[config.mk]
export PLATFORM = ihp-sg13g2
export DESIGN_NAME = integer_issue_sched_flat
export DESIGN_NICKNAME = d
export VERILOG_FILES = /design/src/rtl/integer_issue_sched_if.sv /design/src/rtl/integer_issue_sched.sv /design/src/flat_wrapper.sv
export SDC_FILE = /design/constraint.sdc
export NUM_CORES = 1
export LEC_CHECK = 0
export ABC_AREA = 1
export BUFFER_PORTS_ARGS = -buffer_cell sg13g2_buf_4
export CORE_MARGIN = 24
export CORE_UTILIZATION = 46
export DETAILED_ROUTE_END_ITERATION = 8
export PLACE_DENSITY = 0.82
export SYNTH_ARGS = -nofsm -noshare
export SYNTH_HDL_FRONTEND = slang
export SYNTH_SLANG_ARGS = --single-unit
[constraint.sdc]
create_clock -name clk -period 1.4 [get_ports clk]
set_input_delay 0.21 -clock clk [delete_from_list [all_inputs] [get_ports clk]]
set_output_delay 0.21 -clock clk [all_outputs]
set_load 0.05 [all_outputs]
[src/rtl/integer_issue_sched_if.sv]
// Interface between the integer issue scheduler, the integer issue queue and
// the integer execute stage. The scheduler connects through the slave modport.
// The IIQ/execute side connects through the master modport.
interface integer_issue_sched_if #(
  parameter int N_ENTRIES    = 8,
  parameter int ROB_ID_WIDTH = 5
);
  localparam int IDX_W = $clog2(N_ENTRIES);

  logic [N_ENTRIES-1:0]              entry_ready;
  logic [N_ENTRIES*ROB_ID_WIDTH-1:0] entry_rob_id;
  logic [ROB_ID_WIDTH-1:0]           rob_head_id;
  logic                              ex_ready;
  logic                              flush;
  logic [ROB_ID_WIDTH-1:0]           flush_rob_id;
  logic [N_ENTRIES-1:0]              grant;
  logic                              issue_valid;
  logic [IDX_W-1:0]                  issue_idx;
  logic [ROB_ID_WIDTH-1:0]           issue_rob_id;

  modport master (
    output entry_ready, entry_rob_id, rob_head_id, ex_ready, flush, flush_rob_id,
    input  grant, issue_valid, issue_idx, issue_rob_id
  );

  modport slave (
    input  entry_ready, entry_rob_id, rob_head_id, ex_ready, flush, flush_rob_id,
    output grant, issue_valid, issue_idx, issue_rob_id
  );
endinterface

[src/rtl/integer_issue_sched.sv]
// Integer issue scheduler: picks one ready IIQ entry per cycle, grants it for
// dequeue and latches its index and ROB id into the issue register that feeds
// integer execute. Honours execute backpressure and kills younger work on a
// misprediction flush.
// Build option IIQ_AGE_SELECT_EN: when defined, the oldest ready entry (by ROB
// age relative to rob_head_id) wins; when undefined, the lowest-index ready
// entry wins and no selection age comparators are built.
module integer_issue_sched #(
  parameter int N_ENTRIES    = 8,
  parameter int ROB_ID_WIDTH = 5
) (
  input logic                 clk,
  input logic                 rst_aL,
  integer_issue_sched_if.slave bus
);
  localparam int IDX_W = $clog2(N_ENTRIES);

  logic                    issue_valid_q;
  logic [IDX_W-1:0]        issue_idx_q;
  logic [ROB_ID_WIDTH-1:0] issue_rob_id_q;

  logic                    win_found;
  logic [IDX_W-1:0]        win_idx;
  logic [ROB_ID_WIDTH-1:0] win_rob_id;
  logic                    can_load;
  logic                    do_grant;
  logic [ROB_ID_WIDTH-1:0] issue_age;
  logic [ROB_ID_WIDTH-1:0] flush_age;
  logic                    flush_kill;

`ifdef IIQ_AGE_SELECT_EN
  logic [ROB_ID_WIDTH-1:0] cand_age;
  logic [ROB_ID_WIDTH-1:0] win_age;

  // Oldest-first select: strict less-than keeps the lowest index on ties.
  always_comb begin
    // NOTE: every variable gets a default before the loop so no latch is
    // inferred; blocking '=' is correct here because later iterations must
    // see the running winner written by earlier ones.
    win_found  = 1'b0;
    win_idx    = '0;
    win_rob_id = '0;
    win_age    = '0;
    cand_age   = '0;
    for (int i = 0; i < N_ENTRIES; i++) begin
      cand_age = bus.entry_rob_id[i*ROB_ID_WIDTH +: ROB_ID_WIDTH] - bus.rob_head_id;
      if (bus.entry_ready[i] && (!win_found || cand_age < win_age)) begin
        win_found  = 1'b1;
        win_idx    = IDX_W'(i);
        win_rob_id = bus.entry_rob_id[i*ROB_ID_WIDTH +: ROB_ID_WIDTH];
        win_age    = cand_age;
      end
    end
  end
`else
  // Fixed-priority select: the lowest-index ready entry wins.
  always_comb begin
    win_found  = 1'b0;
    win_idx    = '0;
    win_rob_id = '0;
    for (int i = 0; i < N_ENTRIES; i++) begin
      if (bus.entry_ready[i] && !win_found) begin
        win_found  = 1'b1;
        win_idx    = IDX_W'(i);
        win_rob_id = bus.entry_rob_id[i*ROB_ID_WIDTH +: ROB_ID_WIDTH];
      end
    end
  end
`endif

  // The register may load when empty or when execute drains it this edge.
  // Grant is suppressed during flush and while reset is asserted.
  assign can_load = !issue_valid_q || bus.ex_ready;
  assign do_grant = rst_aL && can_load && !bus.flush && win_found;

  // Flush kills the held instruction only if it is strictly younger than the
  // mispredicting one; ages wrap in ROB_ID_WIDTH bits.
  assign issue_age  = issue_rob_id_q - bus.rob_head_id;
  assign flush_age  = bus.flush_rob_id - bus.rob_head_id;
  assign flush_kill = issue_valid_q && (issue_age > flush_age);

  // One-hot grant of the winner, zero when no load is allowed.
  always_comb begin
    bus.grant = '0;
    if (do_grant) bus.grant[win_idx] = 1'b1;
  end

  // Issue register: reset, then flush, then load, then drain, else hold.
  always_ff @(posedge clk) begin
    // NOTE: the payload fields are cleared on reset too, so issue_idx and
    // issue_rob_id read as zero after reset rather than as stale values.
    if (!rst_aL) begin
      issue_valid_q  <= 1'b0;
      issue_idx_q    <= '0;
      issue_rob_id_q <= '0;
    end else if (bus.flush) begin
      if (flush_kill) issue_valid_q <= 1'b0;
    end else if (do_grant) begin
      issue_valid_q  <= 1'b1;
      issue_idx_q    <= win_idx;
      issue_rob_id_q <= win_rob_id;
    end else if (issue_valid_q && bus.ex_ready) begin
      issue_valid_q <= 1'b0;
    end
  end

  assign bus.issue_valid  = issue_valid_q;
  assign bus.issue_idx    = issue_idx_q;
  assign bus.issue_rob_id = issue_rob_id_q;
endmodule

[src/flat_wrapper.sv]
// flat-port wrapper written by rule: the top's interface ports become plain ports
module integer_issue_sched_flat 
#(
  parameter int N_ENTRIES    = 8,
  parameter int ROB_ID_WIDTH = 5
)
  (clk, rst_aL, bus_entry_ready, bus_entry_rob_id, bus_rob_head_id, bus_ex_ready, bus_flush, bus_flush_rob_id, bus_grant, bus_issue_valid, bus_issue_idx, bus_issue_rob_id);
  integer_issue_sched_if #(.N_ENTRIES(N_ENTRIES), .ROB_ID_WIDTH(ROB_ID_WIDTH)) bus_i ();
  input logic clk;
  input logic rst_aL;
  input wire logic [$bits(bus_i.entry_ready)-1:0] bus_entry_ready;
  input wire logic [$bits(bus_i.entry_rob_id)-1:0] bus_entry_rob_id;
  input wire logic [$bits(bus_i.rob_head_id)-1:0] bus_rob_head_id;
  input wire logic [$bits(bus_i.ex_ready)-1:0] bus_ex_ready;
  input wire logic [$bits(bus_i.flush)-1:0] bus_flush;
  input wire logic [$bits(bus_i.flush_rob_id)-1:0] bus_flush_rob_id;
  output wire logic [$bits(bus_i.grant)-1:0] bus_grant;
  output wire logic [$bits(bus_i.issue_valid)-1:0] bus_issue_valid;
  output wire logic [$bits(bus_i.issue_idx)-1:0] bus_issue_idx;
  output wire logic [$bits(bus_i.issue_rob_id)-1:0] bus_issue_rob_id;
  assign bus_i.entry_ready = bus_entry_ready;
  assign bus_i.entry_rob_id = bus_entry_rob_id;
  assign bus_i.rob_head_id = bus_rob_head_id;
  assign bus_i.ex_ready = bus_ex_ready;
  assign bus_i.flush = bus_flush;
  assign bus_i.flush_rob_id = bus_flush_rob_id;
  assign bus_grant = bus_i.grant;
  assign bus_issue_valid = bus_i.issue_valid;
  assign bus_issue_idx = bus_i.issue_idx;
  assign bus_issue_rob_id = bus_i.issue_rob_id;
  integer_issue_sched #(.N_ENTRIES(N_ENTRIES), .ROB_ID_WIDTH(ROB_ID_WIDTH)) u_core (.clk(clk), .rst_aL(rst_aL), .bus(bus_i));
endmodule
==> insert_results.sql, run 1 <==
INSERT INTO impl_metrics (metric_group, metric, value, unit) VALUES
('placement', 'dp.cells', '287', ''),
('sta', 'fmax', '0.701', 'GHz'),
('grt', 'grt_pass1_wl', '10.2', 'mm'),
('logic_synthesis', 'yosys_warnings', '1', ''),
('placement', 'cell_area_after_placement', '3250', 'um^2'),
('route', 'wl', '7.13', 'mm'),
('grt', 'top_usage_layer', 'Metal2', ''),
('grt', 'groute.usage.overall', '7.41', '%'),
('route', 'drc_errors', '0', ''),
('pwr', 'peakVddDrop', '1450', 'uV'),
('worst_setup_path', 'arrival', '1.22', 'ns'),
('sta', 'setup-tns-final', '-0.0265', 'ns'),
('grt', 'gr-usage-metal2', '17.9', '%'),
('final_layout', 'fillerInstances', '166', ''),
('min_path', 'worst_hold_path_type', 'primary input to flip-flop', ''),
('clocking', 'clock_sink_count', '9', ''),
('worst_setup_path', 'cp-end-kind', 'output pin', ''),
('sta', 'rsz0062_at_grt', 'true', ''),
('route', 'route.vias.total', '1542', ''),
('floorplanning', 'die_width', '114', 'um'),
('sta', 'hold_violation_total_from_the_final_report', '0', ''),
('final_layout', 'multiInputGateArea', '1390', 'um^2'),
('final_layout', 'utilization', '85.4', '%'),
('worst_setup_path', 'timing.critical_path.required', '1.19', 'ns'),
('worst_setup_path', 'path_class', 'primary input to output pin', ''),
('clocking', 'tritoncts_clock_tree', 'built', ''),
('placement', 'buffer_ports.inserted', '78', ''),
('grt', 'grt_pass1_vias', '1537', ''),
('floorplanning', 'die_y', '114', 'um'),
('floorplanning', 'initial_core_utilization', '50.4', '%'),
('floorplanning', 'std_cell_rows', '16', ''),
('logic_synthesis', 'sequential_element_share_of_the_synthesized_area', '22.0', '%'),
('logic_synthesis', 'syn-cell-area', '2000', 'um^2'),
('worst_setup_path', 'worst_path_fanout_max', '3', ''),
('sta', 'final.setup_skew', '0.000773', 'ns'),
('route', 'routed_via_density', '5.21', ''),
('final_layout', 'fin_nets', '359', ''),
('grt', 'grt_use_metal4', '0', '%'),
('min_path', 'min_path_cells', '3', ''),
('grt', 'antenna_violations_before_repair', '0', ''),
('grt', 'grt-ovfl-total', '0', ''),
('route', 'postRouteAntennaNets', '0', ''),
('clocking', 'clk_path_buf_depth', '2', ''),
('sta', 'slew-limit-headroom', '85.8', '%'),
('worst_setup_path', 'worstSetupStartpointType', 'primary input', ''),
('clocking', 'cts_hold_buf', '0', ''),
('min_path', 'worst_hold_path.endpoint', 'u_core.bus.issue_rob_id[1]', ''),
('job', 'cap_viol_max_count', '0', ''),
('pwr', 'p_leak', '0.0677', 'uW'),
('sta', 'final-setup-viol-count', '1', ''),
('worst_setup_path', 'r2r_start', 'u_core.bus.issue_rob_id[0]', ''),
('route', 'firstDrtPassIters', '4', ''),
('clocking', 'cts.reportedPaths.clkPinSlew', '0.05', 'ns'),
('clocking', 'worst_skew_pair.late_latency', '0.17', 'ns'),
('clocking', 'cts_inserted_buffers', '3', ''),
('outcome', 'run_status', 'finished with violations', ''),
('floorplanning', 'die_footprint', '13000', 'um^2'),
('worst_setup_path', 'worstReg2RegEnd', 'u_core.bus.issue_valid', ''),
('logic_synthesis', 'post_synth_num_cell_types', '28', ''),
('sta', 'worst_slack', '-0.0265', 'ns'),
('sta', 'post-route-period-util', '102', '%'),
('final_layout', 'sequential_cell_area', '441', 'um^2'),
('grt', 'grt_use_metal3', '12.3', '%'),
('final_layout', 'final-instance-count-excl-fill', '296', ''),
('pwr', 'power.density_cell_area', '240', 'nW/um^2'),
('outcome', 'violations_in_the_final_reports', 'negative setup slack', ''),
('logic_synthesis', 'syn-mean-instance-area', '10.3', 'um^2'),
('grt', 'grt_start_max_net_pins', '9', ''),
('sta', 'worstMarginPinSlew', '0.356', 'ns'),
('worst_setup_path', 'worst-r2r-setup-slack', '0.14', 'ns'),
('logic_synthesis', 'ys.flop_type', 'sg13g2_dfrbpq_1', '');
-- cell usage after synthesis, types with 3 or more instances --
cell type | number | area [um^2]
sg13g2_nand2_1 | 57 | 414
sg13g2_nor2_1 | 27 | 196
sg13g2_inv_1 | 21 | 114
sg13g2_a21oi_1 | 14 | 127
sg13g2_o21ai_1 | 11 | 99.8
sg13g2_dfrbpq_1 | 9 | 441
sg13g2_xnor2_1 | 9 | 131
sg13g2_nand3_1 | 7 | 63.5
sg13g2_a22oi_1 | 5 | 54.2
sg13g2_nor2b_1 | 5 | 45.4
sg13g2_inv_2 | 4 | 29.0
sg13g2_nand2b_1 | 3 | 27.2
sg13g2_nand4_1 | 3 | 32.7
sg13g2_nor3_1 | 3 | 27.2
-- worst max-delay path by stage --
| stage | from | end | slack [ns] | cells after the start |
|---|---|---|---|---|
| global placement | bus_entry_ready[0] | bus_grant[0] | -0.02 | 14 |
| finish | bus_entry_ready[1] | bus_grant[0] | -0.03 | 14 |
| global route | bus_entry_ready[1] | bus_grant[0] | -0.09 | 14 |
| CTS | bus_entry_ready[0] | bus_grant[0] | 0.02 | 14 |
| floorplan | bus_entry_ready[2] | bus_grant[0] | 0.03 | 12 |
| detailed placement | bus_entry_ready[0] | bus_grant[0] | -0.03 | 14 |
-- layout by cell type (no fill, tap or decap) --
master           count
sg13g2_a21oi_1      14
sg13g2_a21oi_2       1
sg13g2_a221oi_1      2
sg13g2_a22oi_1       5
sg13g2_and2_1        1
sg13g2_buf_1        12
sg13g2_buf_16        1
sg13g2_buf_2         3
sg13g2_buf_4        77
sg13g2_buf_8         3
sg13g2_dfrbpq_1      9
sg13g2_inv_1        22
sg13g2_inv_2         4
sg13g2_nand2_1      56
sg13g2_nand2_2       2
sg13g2_nand2b_1      3
sg13g2_nand3_1       7
sg13g2_nand3b_1      1
sg13g2_nand4_1       3
sg13g2_nor2_1       26
sg13g2_nor2_2        2
sg13g2_nor2b_1       5
sg13g2_nor3_1        2
sg13g2_nor3_2        2
sg13g2_nor4_1        1
sg13g2_nor4_2        1
sg13g2_o21ai_1      11
sg13g2_or2_1         1
sg13g2_tiehi         9
sg13g2_xnor2_1       9
sg13g2_xor2_1        1
-- stage by stage --
stage	hold WS [ns]	setup WS [ns]
detailed placement	0.335	-0.0287
CTS	0.212	0.0166
finish	0.215	-0.0265
global route	0.206	-0.0904
floorplan	0.320	0.0273
global placement	0.329	-0.0162
-- flip-flops by register name, indices dropped and copies added (netlist names) --
| name | flops |
|---|---|
| u_core.bus.issue_idx | 3 |
| u_core.bus.issue_rob_id | 5 |
| u_core.bus.issue_valid | 1 |
-- where the power goes --
group | internal [uW] | total [uW] | switching (uW)
registers | 368 | 377 | 9.68
logic | 174 | 334 | 160
clock network | 44.7 | 104 | 59.0
-- final cells by class --
class,instances,share of cell area (%)
multi-input combinational,156,41.0
timing repair buffer,93,38.9
sequential,9,13.0
inverter,25,4.22
tie,9,1.92
clock buffer,3,0.802
clock inverter,1,0.160
-- metal layers --
| metal | up-vias | routed length, um | part of all wire [%] |
|---|---|---|---|
| Metal5 | - | 0 | 0 |
| Metal4 | 0 | 304 | 4.3 |
| Metal3 | 62 | 3380 | 47 |
| Metal2 | 655 | 3450 | 48 |
| Metal1 | 825 | - | - |
-- what timing repair did --
item | CTS | global route
endpoints found under the setup margin | 1 | 6
gates resized for setup | 4 | 5
setup buffers | 2 | 3
pin swaps | 2 | 8
endpoints found under the hold margin | 0 | 0
-- critical path, cell delays in order --
cell	delay, ns
sg13g2_buf_16	0.06
sg13g2_nor2_2	0.07
sg13g2_nand3b_1	0.12
sg13g2_nor2_1	0.10
sg13g2_inv_1	0.07
sg13g2_nor3_2	0.12
sg13g2_nand2_2	0.09
sg13g2_inv_2	0.05
sg13g2_nor2_2	0.04
sg13g2_inv_2	0.05
sg13g2_nor3_2	0.04
sg13g2_nand2_2	0.04
sg13g2_nor4_2	0.04
sg13g2_buf_8	0.12
-- cells by family after synthesis --
family                 count (synthesis)  synth area share (%)
AND/OR/NAND/NOR                      113                  44.7
XOR/XNOR                              10                  7.24
other                                  1                 0.362
flip-flops                             9                  22.0
buffers and inverters                 28                  9.50
AO/OA/AOI/OAI                         33                  16.2
Note: power is estimated with default switching activity, not from simulation.
==> inputs of run 2 (changes only) <==
- CORE_UTILIZATION: 46 -> 42
- CTS_BUF_LIST: default -> sg13g2_buf_8
- PLACE_DENSITY: 0.82 -> 0.79
- REMOVE_ABC_BUFFERS: default -> 1
- clock period: 1.4 -> 1.3 ns (I/O delays scaled with it)
==> insert_results.sql, run 2 (synthesis results as in run 1) <==
INSERT INTO impl_metrics (metric_group, metric, value, unit) VALUES
('outcome', 'run_status', 'finished with violations', ''),
('outcome', 'violations_in_the_final_reports', 'negative setup slack', ''),
('grt', 'antenna_violations_before_repair', '0', ''),
('route', 'route.vias.total', '1500', ''),
('worst_setup_path', 'crit_buf_inv', '5', ''),
('worst_setup_path', 'cp-end-kind', 'output pin', ''),
('worst_setup_path', 'critical_path.top_delay_family', 'simple AND/OR/NAND/NOR gates', ''),
('clocking', 'cts_inserted_buffers', '3', ''),
('worst_setup_path', 'worstSetupStartpointType', 'primary input', ''),
('route', 'wl_metal3', '3.40', 'mm'),
('route', 'drt_iter0_markers', '84', ''),
('min_path', 'min_from', 'rst_aL', ''),
('worst_setup_path', 'r2r_start', 'u_core.bus.issue_rob_id[1]', ''),
('route', 'firstDrtPassIters', '4', ''),
('grt', 'grt_start_max_net_pins', '9', ''),
('clocking', 'cts_hold_buf', '0', ''),
('pwr', 'totalPowerFinal', '1020', 'uW'),
('floorplanning', 'std_cell_rows', '17', ''),
('sta', 'fmax', '0.748', 'GHz'),
('sta', 'rsz0062_at_grt', 'true', ''),
('pwr', 'power.density_cell_area', '283', 'nW/um^2'),
('grt', 'grt_pass1_wl', '10.1', 'mm'),
('sta', 'slew_violations', '0', ''),
('floorplanning', 'boundaryPins', '79', ''),
('placement', 'buffer_ports.inserted', '78', ''),
('sta', 'post-route-min-period', '1.34', 'ns'),
('final_layout', 'fin_nets', '375', ''),
('worst_setup_path', 'arrival', '1.14', 'ns'),
('route', 'wl', '6.89', 'mm'),
('route', 'routedWlPerCell', '22.1', 'um'),
('final_layout', 'post_route_cells_drive_above_1_share', '34.3', '%'),
('worst_setup_path', 'worst_path_fanout_max', '2', ''),
('final_layout', 'layout_commonest_cell', 'sg13g2_buf_4', ''),
('route', 'top_sig_layer', 'Metal4', ''),
('worst_setup_path', 'cpMostUsedCell', 'sg13g2_inv_2', ''),
('floorplanning', 'die_footprint', '13700', 'um^2'),
('final_layout', 'flow.area_growth_from_synthesis', '79.3', '%'),
('floorplanning', 'coreArea', '4410', 'um^2'),
('sta', 'hold_violation_total_from_the_final_report', '0', ''),
('pwr', 'peakVddDrop', '758', 'uV'),
('clocking', 'cts-htree-levels', '1', ''),
('clocking', 'clock_sink_count', '9', ''),
('clocking', 'cts.reportedPaths.clkPinSlew', '0.02', 'ns'),
('final_layout', 'n_antenna_cell', '0', ''),
('pwr', 'p_leak', '0.0820', 'uW'),
('grt', 'grt-ovfl-total', '0', ''),
('sta', 'slew-limit-headroom', '85.7', '%'),
('placement', 'gpl.final_weighted_congestion', '0.588', ''),
('worst_setup_path', 'cp_slowest_cell', 'sg13g2_nor4_2', ''),
('clocking', 'clk_path_buf_depth', '2', ''),
('sta', 'pins_over_their_fanout_limit', '0', ''),
('final_layout', 'largest_register_ff_count', '5', ''),
('grt', 'groute.usage.overall', '6.59', '%'),
('route', 'postRouteAntennaNets', '0', ''),
('placement', 'post-place-ws', '-0.0875', 'ns'),
('grt', 'grt_pass1_vias', '1581', ''),
('worst_setup_path', 'path_class', 'primary input to output pin', ''),
('clocking', 'tritoncts_clock_tree', 'built', ''),
('clocking', 'ctsRootBufferMaster', 'sg13g2_buf_8', ''),
('placement', 'detailedPlacementHpwl', '6.00', 'mm'),
('worst_setup_path', 'timing.critical_path.required', '1.11', 'ns'),
('sta', 'worst_slack', '-0.0369', 'ns'),
('floorplanning', 'well_tap_count', '0', ''),
('sta', 'final.setup_skew', '0.000264', 'ns'),
('clocking', 'worst_skew_pair.late_latency', '0.12', 'ns'),
('sta', 'final-setup-viol-count', '6', ''),
('floorplanning', 'die_y', '117', 'um'),
('worst_setup_path', 'timing.critical_path.cells', 'buf_4 -> nand3b_1 -> nor2_2 -> inv_2 -> nor3_2 -> nand2_2 -> inv_2 -> nor2_2 -> inv_2 -> nor3_2 -> nand2_1 -> nor4_2 -> buf_8', ''),
('floorplanning', 'initial_core_utilization', '45.5', '%'),
('route', 'routed_via_density', '4.81', ''),
('sta', 'post-route-period-util', '103', '%'),
('final_layout', 'layout.cells.most_common_list', 'sg13g2_buf_4, sg13g2_nand2_1, sg13g2_buf_1, sg13g2_nor2_1, sg13g2_inv_1', ''),
('worst_setup_path', 'cpPeakStageDelay', '0.16', 'ns'),
('route', 'wirelength_metal2', '3.31', 'mm'),
('sta', 'worstMarginPinSlew', '0.360', 'ns'),
('worst_setup_path', 'critical_path.startpoint', 'bus_entry_ready[3]', ''),
('route', 'wl_metal4', '179', 'um'),
('floorplanning', 'die_width', '117', 'um'),
('route', 'drc_errors', '0', ''),
('min_path', 'worst_hold_path_type', 'primary input to flip-flop', ''),
('job', 'cap_viol_max_count', '0', '');
-- run 2: changes by cell type in the layout (fill, tap and decap cells not counted) --
cell and delta:
sg13g2_a21oi_1 -1, sg13g2_nor2_2 +3, sg13g2_buf_4 -2, sg13g2_buf_8 +4, sg13g2_inv_1 -3, sg13g2_nor2_1 -3
sg13g2_inv_2 +2, sg13g2_inv_4 +1, sg13g2_buf_1 +14, sg13g2_a21oi_2 +1, sg13g2_nand2_1 -2, sg13g2_nand2_2 +2
-- run 2: area by class of cell --
cell class | instances | area (um^2)
clock inverter | 1 | 5.44
clock buffer | 3 | 70.8
sequential | 9 | 441
multi-input combinational | 156 | 1420
tie | 9 | 65.3
inverter | 25 | 152
timing repair buffer | 109 | 1440
fill | 209 | 816
-- run 2: path summary, 6_finish.rpt --
| check | end | slack (ns) | cells after the start |
|---|---|---|---|
| setup / recovery | bus_grant[0] | -0.04 | 13 |
| setup reg to reg | u_core.bus.issue_valid | 0.15 | 12 |
| hold / removal | u_core.bus.issue_valid | 0.24 | 3 |
| hold reg to reg | u_core.bus.issue_idx[1] | 0.35 | 2 |
-- run 2: worst register-to-register path: cells and delay by family, from the launching register on --
kind                      cells  stage delay [ns]
xor gates and xnor gates      1             0.11
buffers and inverters         1             0.07
AOI/OAI and AO/OA             2             0.15
and+or+nand+nor               8             0.48
DFF                           1             0.20
-- run 2: timing repair --
| item | CTS | global route |
|---|---|---|
| endpoints found under the setup margin | 6 | 15 |
| pin swaps | 0 | 9 |
| gates resized for setup | 4 | 18 |
| cloned | 0 | 0 |
| setup buffers | 0 | 4 |
-- run 2: stage by stage --
stage	cells	instance area, um^2	utilization (%)	hold slack [ns]	setup TNS [ns]
5_1_grt	312	3590	81.5	0.247	-0.910
4_1_cts	308	3460	78.5	0.240	-0.0176
2_1_floorplan	199	2020	-	0.282	-0.836
3_3_place_gp	304	3360	76.2	0.333	-0.0529
6_report	312	3590	81.5	0.239	-0.0798
3_5_place_dp	304	3360	76.2	0.336	-0.473
-- run 2: metal layers --
| layer | up-vias | global-route usage [%] |
|---|---|---|
| Metal5 | - | 0 |
| Metal4 | 0 | 0 |
| Metal3 | 28 | 11.9 |
| Metal2 | 613 | 14.7 |
| Metal1 | 859 | - |
-- run 2: report_power, final --
group / total (uW) / internal (uW) / switching (uW)
clock network: 241 / 172 / 68.8
logic: 368 / 196 / 172
registers: 410 / 399 / 10.8
total: 1020 / 767 / 252
==> inputs of run 3 (changes only) <==
- CORE_UTILIZATION: 42 -> 50
- PLACE_DENSITY: 0.79 -> 0.88
- clock period: 1.3 -> 1.55 ns (I/O delays scaled with it)
==> insert_results.sql, run 3 (synthesis results as in run 1) <==
INSERT INTO impl_metrics (metric_group, metric, value, unit) VALUES
('outcome', 'run_status', 'complete, no violations', ''),
('route', 'routedWlPerCell', '23.0', 'um'),
('min_path', 'worst_hold_path_type', 'primary input to flip-flop', ''),
('route', 'wl_metal3', '3.14', 'mm'),
('clocking', 'cts.reportedPaths.clkPinSlew', '0.02', 'ns'),
('pwr', 'p_leak', '0.0577', 'uW'),
('sta', 'post-route-min-period', '1.52', 'ns'),
('route', 'drc_errors', '0', ''),
('route', 'wirelength_metal2', '3.14', 'mm'),
('min_path', 'min_from', 'rst_aL', ''),
('clocking', 'cts_inserted_buffers', '3', ''),
('pwr', 'intPower', '626', 'uW'),
('route', 'routed_via_density', '5.25', ''),
('grt', 'grt-ovfl-total', '0', ''),
('sta', 'post-route-period-util', '97.9', '%'),
('sta', 'worstMarginPinSlew', '0.322', 'ns'),
('sta', 'final.setup_skew', '0.000928', 'ns'),
('worst_setup_path', 'r2r_start', 'u_core.bus.issue_rob_id[1]', ''),
('clocking', 'clk_path_buf_depth', '2', ''),
('final_layout', 'utilization', '87.2', '%'),
('clocking', 'ctsRootBufferMaster', 'sg13g2_buf_8', ''),
('worst_setup_path', 'worstSetupStartpointType', 'primary input', ''),
('clocking', 'clock_sink_count', '9', ''),
('floorplanning', 'std_cell_rows', '16', ''),
('route', 'postRouteAntennaNets', '0', ''),
('min_path', 'min_path_cells', '3', ''),
('floorplanning', 'die_footprint', '12400', 'um^2'),
('clocking', 'cts-htree-levels', '1', ''),
('worst_setup_path', 'worst_path_fanout_max', '7', ''),
('worst_setup_path', 'worst-r2r-setup-slack', '0.28', 'ns'),
('final_layout', 'fin_nets', '355', ''),
('job', 'cap_viol_max_count', '0', ''),
('min_path', 'worst_hold_path.endpoint', 'u_core.bus.issue_valid', ''),
('floorplanning', 'initial_core_utilization', '52.7', '%'),
('route', 'firstDrtPassIters', '4', ''),
('sta', 'slew-limit-headroom', '87.1', '%'),
('worst_setup_path', 'reg2regPathDepth', '12', ''),
('grt', 'grt_pass1_vias', '1440', ''),
('worst_setup_path', 'path_class', 'primary input to output pin', ''),
('grt', 'grt_start_max_net_pins', '9', ''),
('floorplanning', 'die_width', '111', 'um'),
('final_layout', 'layout.cells.most_common_list', 'sg13g2_buf_4, sg13g2_nand2_1, sg13g2_nor2_1, sg13g2_inv_1, sg13g2_a21oi_1', ''),
('pwr', 'totalPowerFinal', '832', 'uW'),
('placement', 'gpl.final_weighted_congestion', '0.606', ''),
('grt', 'antenna_violations_before_repair', '0', ''),
('pwr', 'pwr-share-clk', '24.0', '%'),
('sta', 'slew_violations', '0', ''),
('pwr', 'p_sw_share', '24.8', '%'),
('pwr', 'peakVddDrop', '5440', 'uV'),
('pwr', 'seq_power_share', '41.3', '%'),
('placement', 'buffer_ports.inserted', '78', ''),
('floorplanning', 'die_y', '111', 'um'),
('sta', 'hold_violation_total_from_the_final_report', '0', ''),
('final_layout', 'largest_register_ff_count', '5', ''),
('pwr', 'switchingPower', '206', 'uW'),
('route', 'route.vias.total', '1534', ''),
('worst_setup_path', 'worstReg2RegEnd', 'u_core.bus.issue_valid', ''),
('grt', 'grt_pass1_wl', '9.83', 'mm'),
('final_layout', 'layout_commonest_cell', 'sg13g2_buf_4', ''),
('final_layout', 'n_antenna_cell', '0', ''),
('worst_setup_path', 'arrival', '1.29', 'ns'),
('clocking', 'worst_skew_pair.late_latency', '0.12', 'ns'),
('sta', 'hold_slack', '0.272', 'ns'),
('sta', 'final-setup-viol-count', '0', ''),
('placement', 'detailedPlacementHpwl', '5.90', 'mm'),
('pwr', 'power_frac_comb', '34.7', '%'),
('sta', 'fmax', '0.659', 'GHz'),
('clocking', 'tritoncts_clock_tree', 'built', ''),
('final_layout', 'flow.area_growth_from_synthesis', '65.3', '%'),
('route', 'wl', '6.73', 'mm'),
('route', 'drt_iter0_markers', '135', ''),
('floorplanning', 'well_tap_count', '0', ''),
('route', 'wl_metal4', '448', 'um'),
('pwr', 'power.density_cell_area', '251', 'nW/um^2'),
('worst_setup_path', 'timing.critical_path.required', '1.32', 'ns'),
('final_layout', 'post_route_cells_drive_above_1_share', '31.2', '%'),
('floorplanning', 'coreArea', '3800', 'um^2'),
('sta', 'pins_over_their_fanout_limit', '0', ''),
('worst_setup_path', 'cp-end-kind', 'output pin', ''),
('grt', 'groute.usage.overall', '7.33', '%'),
('floorplanning', 'boundaryPins', '79', '');
## run 3: changes by cell type in the layout (fill, tap and decap cells not counted), sizes merged
cell and delta:
buf -20
## run 3: what timing repair did
action / in CTS / in global routing
resized for setup: 0 / 2
hold buffers: 0 / 0
setup buffers: 0 / 3
endpoints found under the setup margin: 0 / 1
## run 3: power by group through the flow
stage / Clock (uW) / Combinational (uW) / Sequential [uW]
6_report: 200 / 289 / 344
5_1_grt: 213 / 316 / 345
4_1_cts: 201 / 286 / 344
3_5_place_dp: 0 / 284 / 346
3_3_place_gp: 0 / 276 / 346
2_1_floorplan: 0 / 117 / 370
## run 3: per-stage QoR
step	TNS, ns	instances	area, um^2	setup WS (ns)
after global routing	-0.0265	292	3310	-0.0265
after global placement	0	285	3210	0.0759
after CTS	0	289	3280	0.0164
after detailed placement	0	285	3210	0.0201
final	0	292	3310	0.0325
after floorplan	-0.146	199	2020	-0.146
## run 3: area by class of cell
| cell class | instances | area [um^2] |
|---|---|---|
| Fill cell | 167 | 488 |
| Clock buffer | 3 | 70.8 |
| Multi-Input combinational cell | 156 | 1380 |
| Sequential cell | 9 | 441 |
| Tie cell | 9 | 65.3 |
| Inverter | 25 | 143 |
| Clock inverter | 1 | 5.44 |
| Timing Repair Buffer | 89 | 1210 |
## run 3: worst max-delay path: stages
cell	delay [ns]
sg13g2_buf_4	0.09
sg13g2_nor2_2	0.04
sg13g2_nand3b_1	0.06
sg13g2_nor2_2	0.05
sg13g2_inv_1	0.07
sg13g2_nor3_2	0.06
sg13g2_nand2_2	0.05
sg13g2_inv_2	0.03
sg13g2_nor2_1	0.08
sg13g2_inv_2	0.05
sg13g2_nor3_2	0.09
sg13g2_nand2_1	0.07
sg13g2_nor4_1	0.13
sg13g2_buf_4	0.18
## run 3: how the worst max path moves through the flow
stage / startpoint / endpoint / slack [ns]
5_1_grt: bus_entry_ready[0] / bus_grant[0] / -0.03
3_5_place_dp: bus_entry_ready[0] / bus_grant[0] / 0.02
6_report: bus_entry_ready[0] / bus_grant[0] / 0.03
2_1_floorplan: u_core.bus.issue_valid / bus_grant[0] / -0.15
4_1_cts: bus_entry_ready[0] / bus_grant[0] / 0.02
3_3_place_gp: bus_entry_ready[0] / bus_grant[0] / 0.08
## run 3: per-layer routing
| metal | vias up | part of all wire (%) | global-route usage [%] |
|---|---|---|---|
| Metal2 | 646 | 47 | 18.0 |
| Metal3 | 71 | 47 | 12.0 |
| Metal5 | - | 0 | 0 |
| Metal4 | 0 | 6.7 | 0 |
| Metal1 | 817 | - | - |
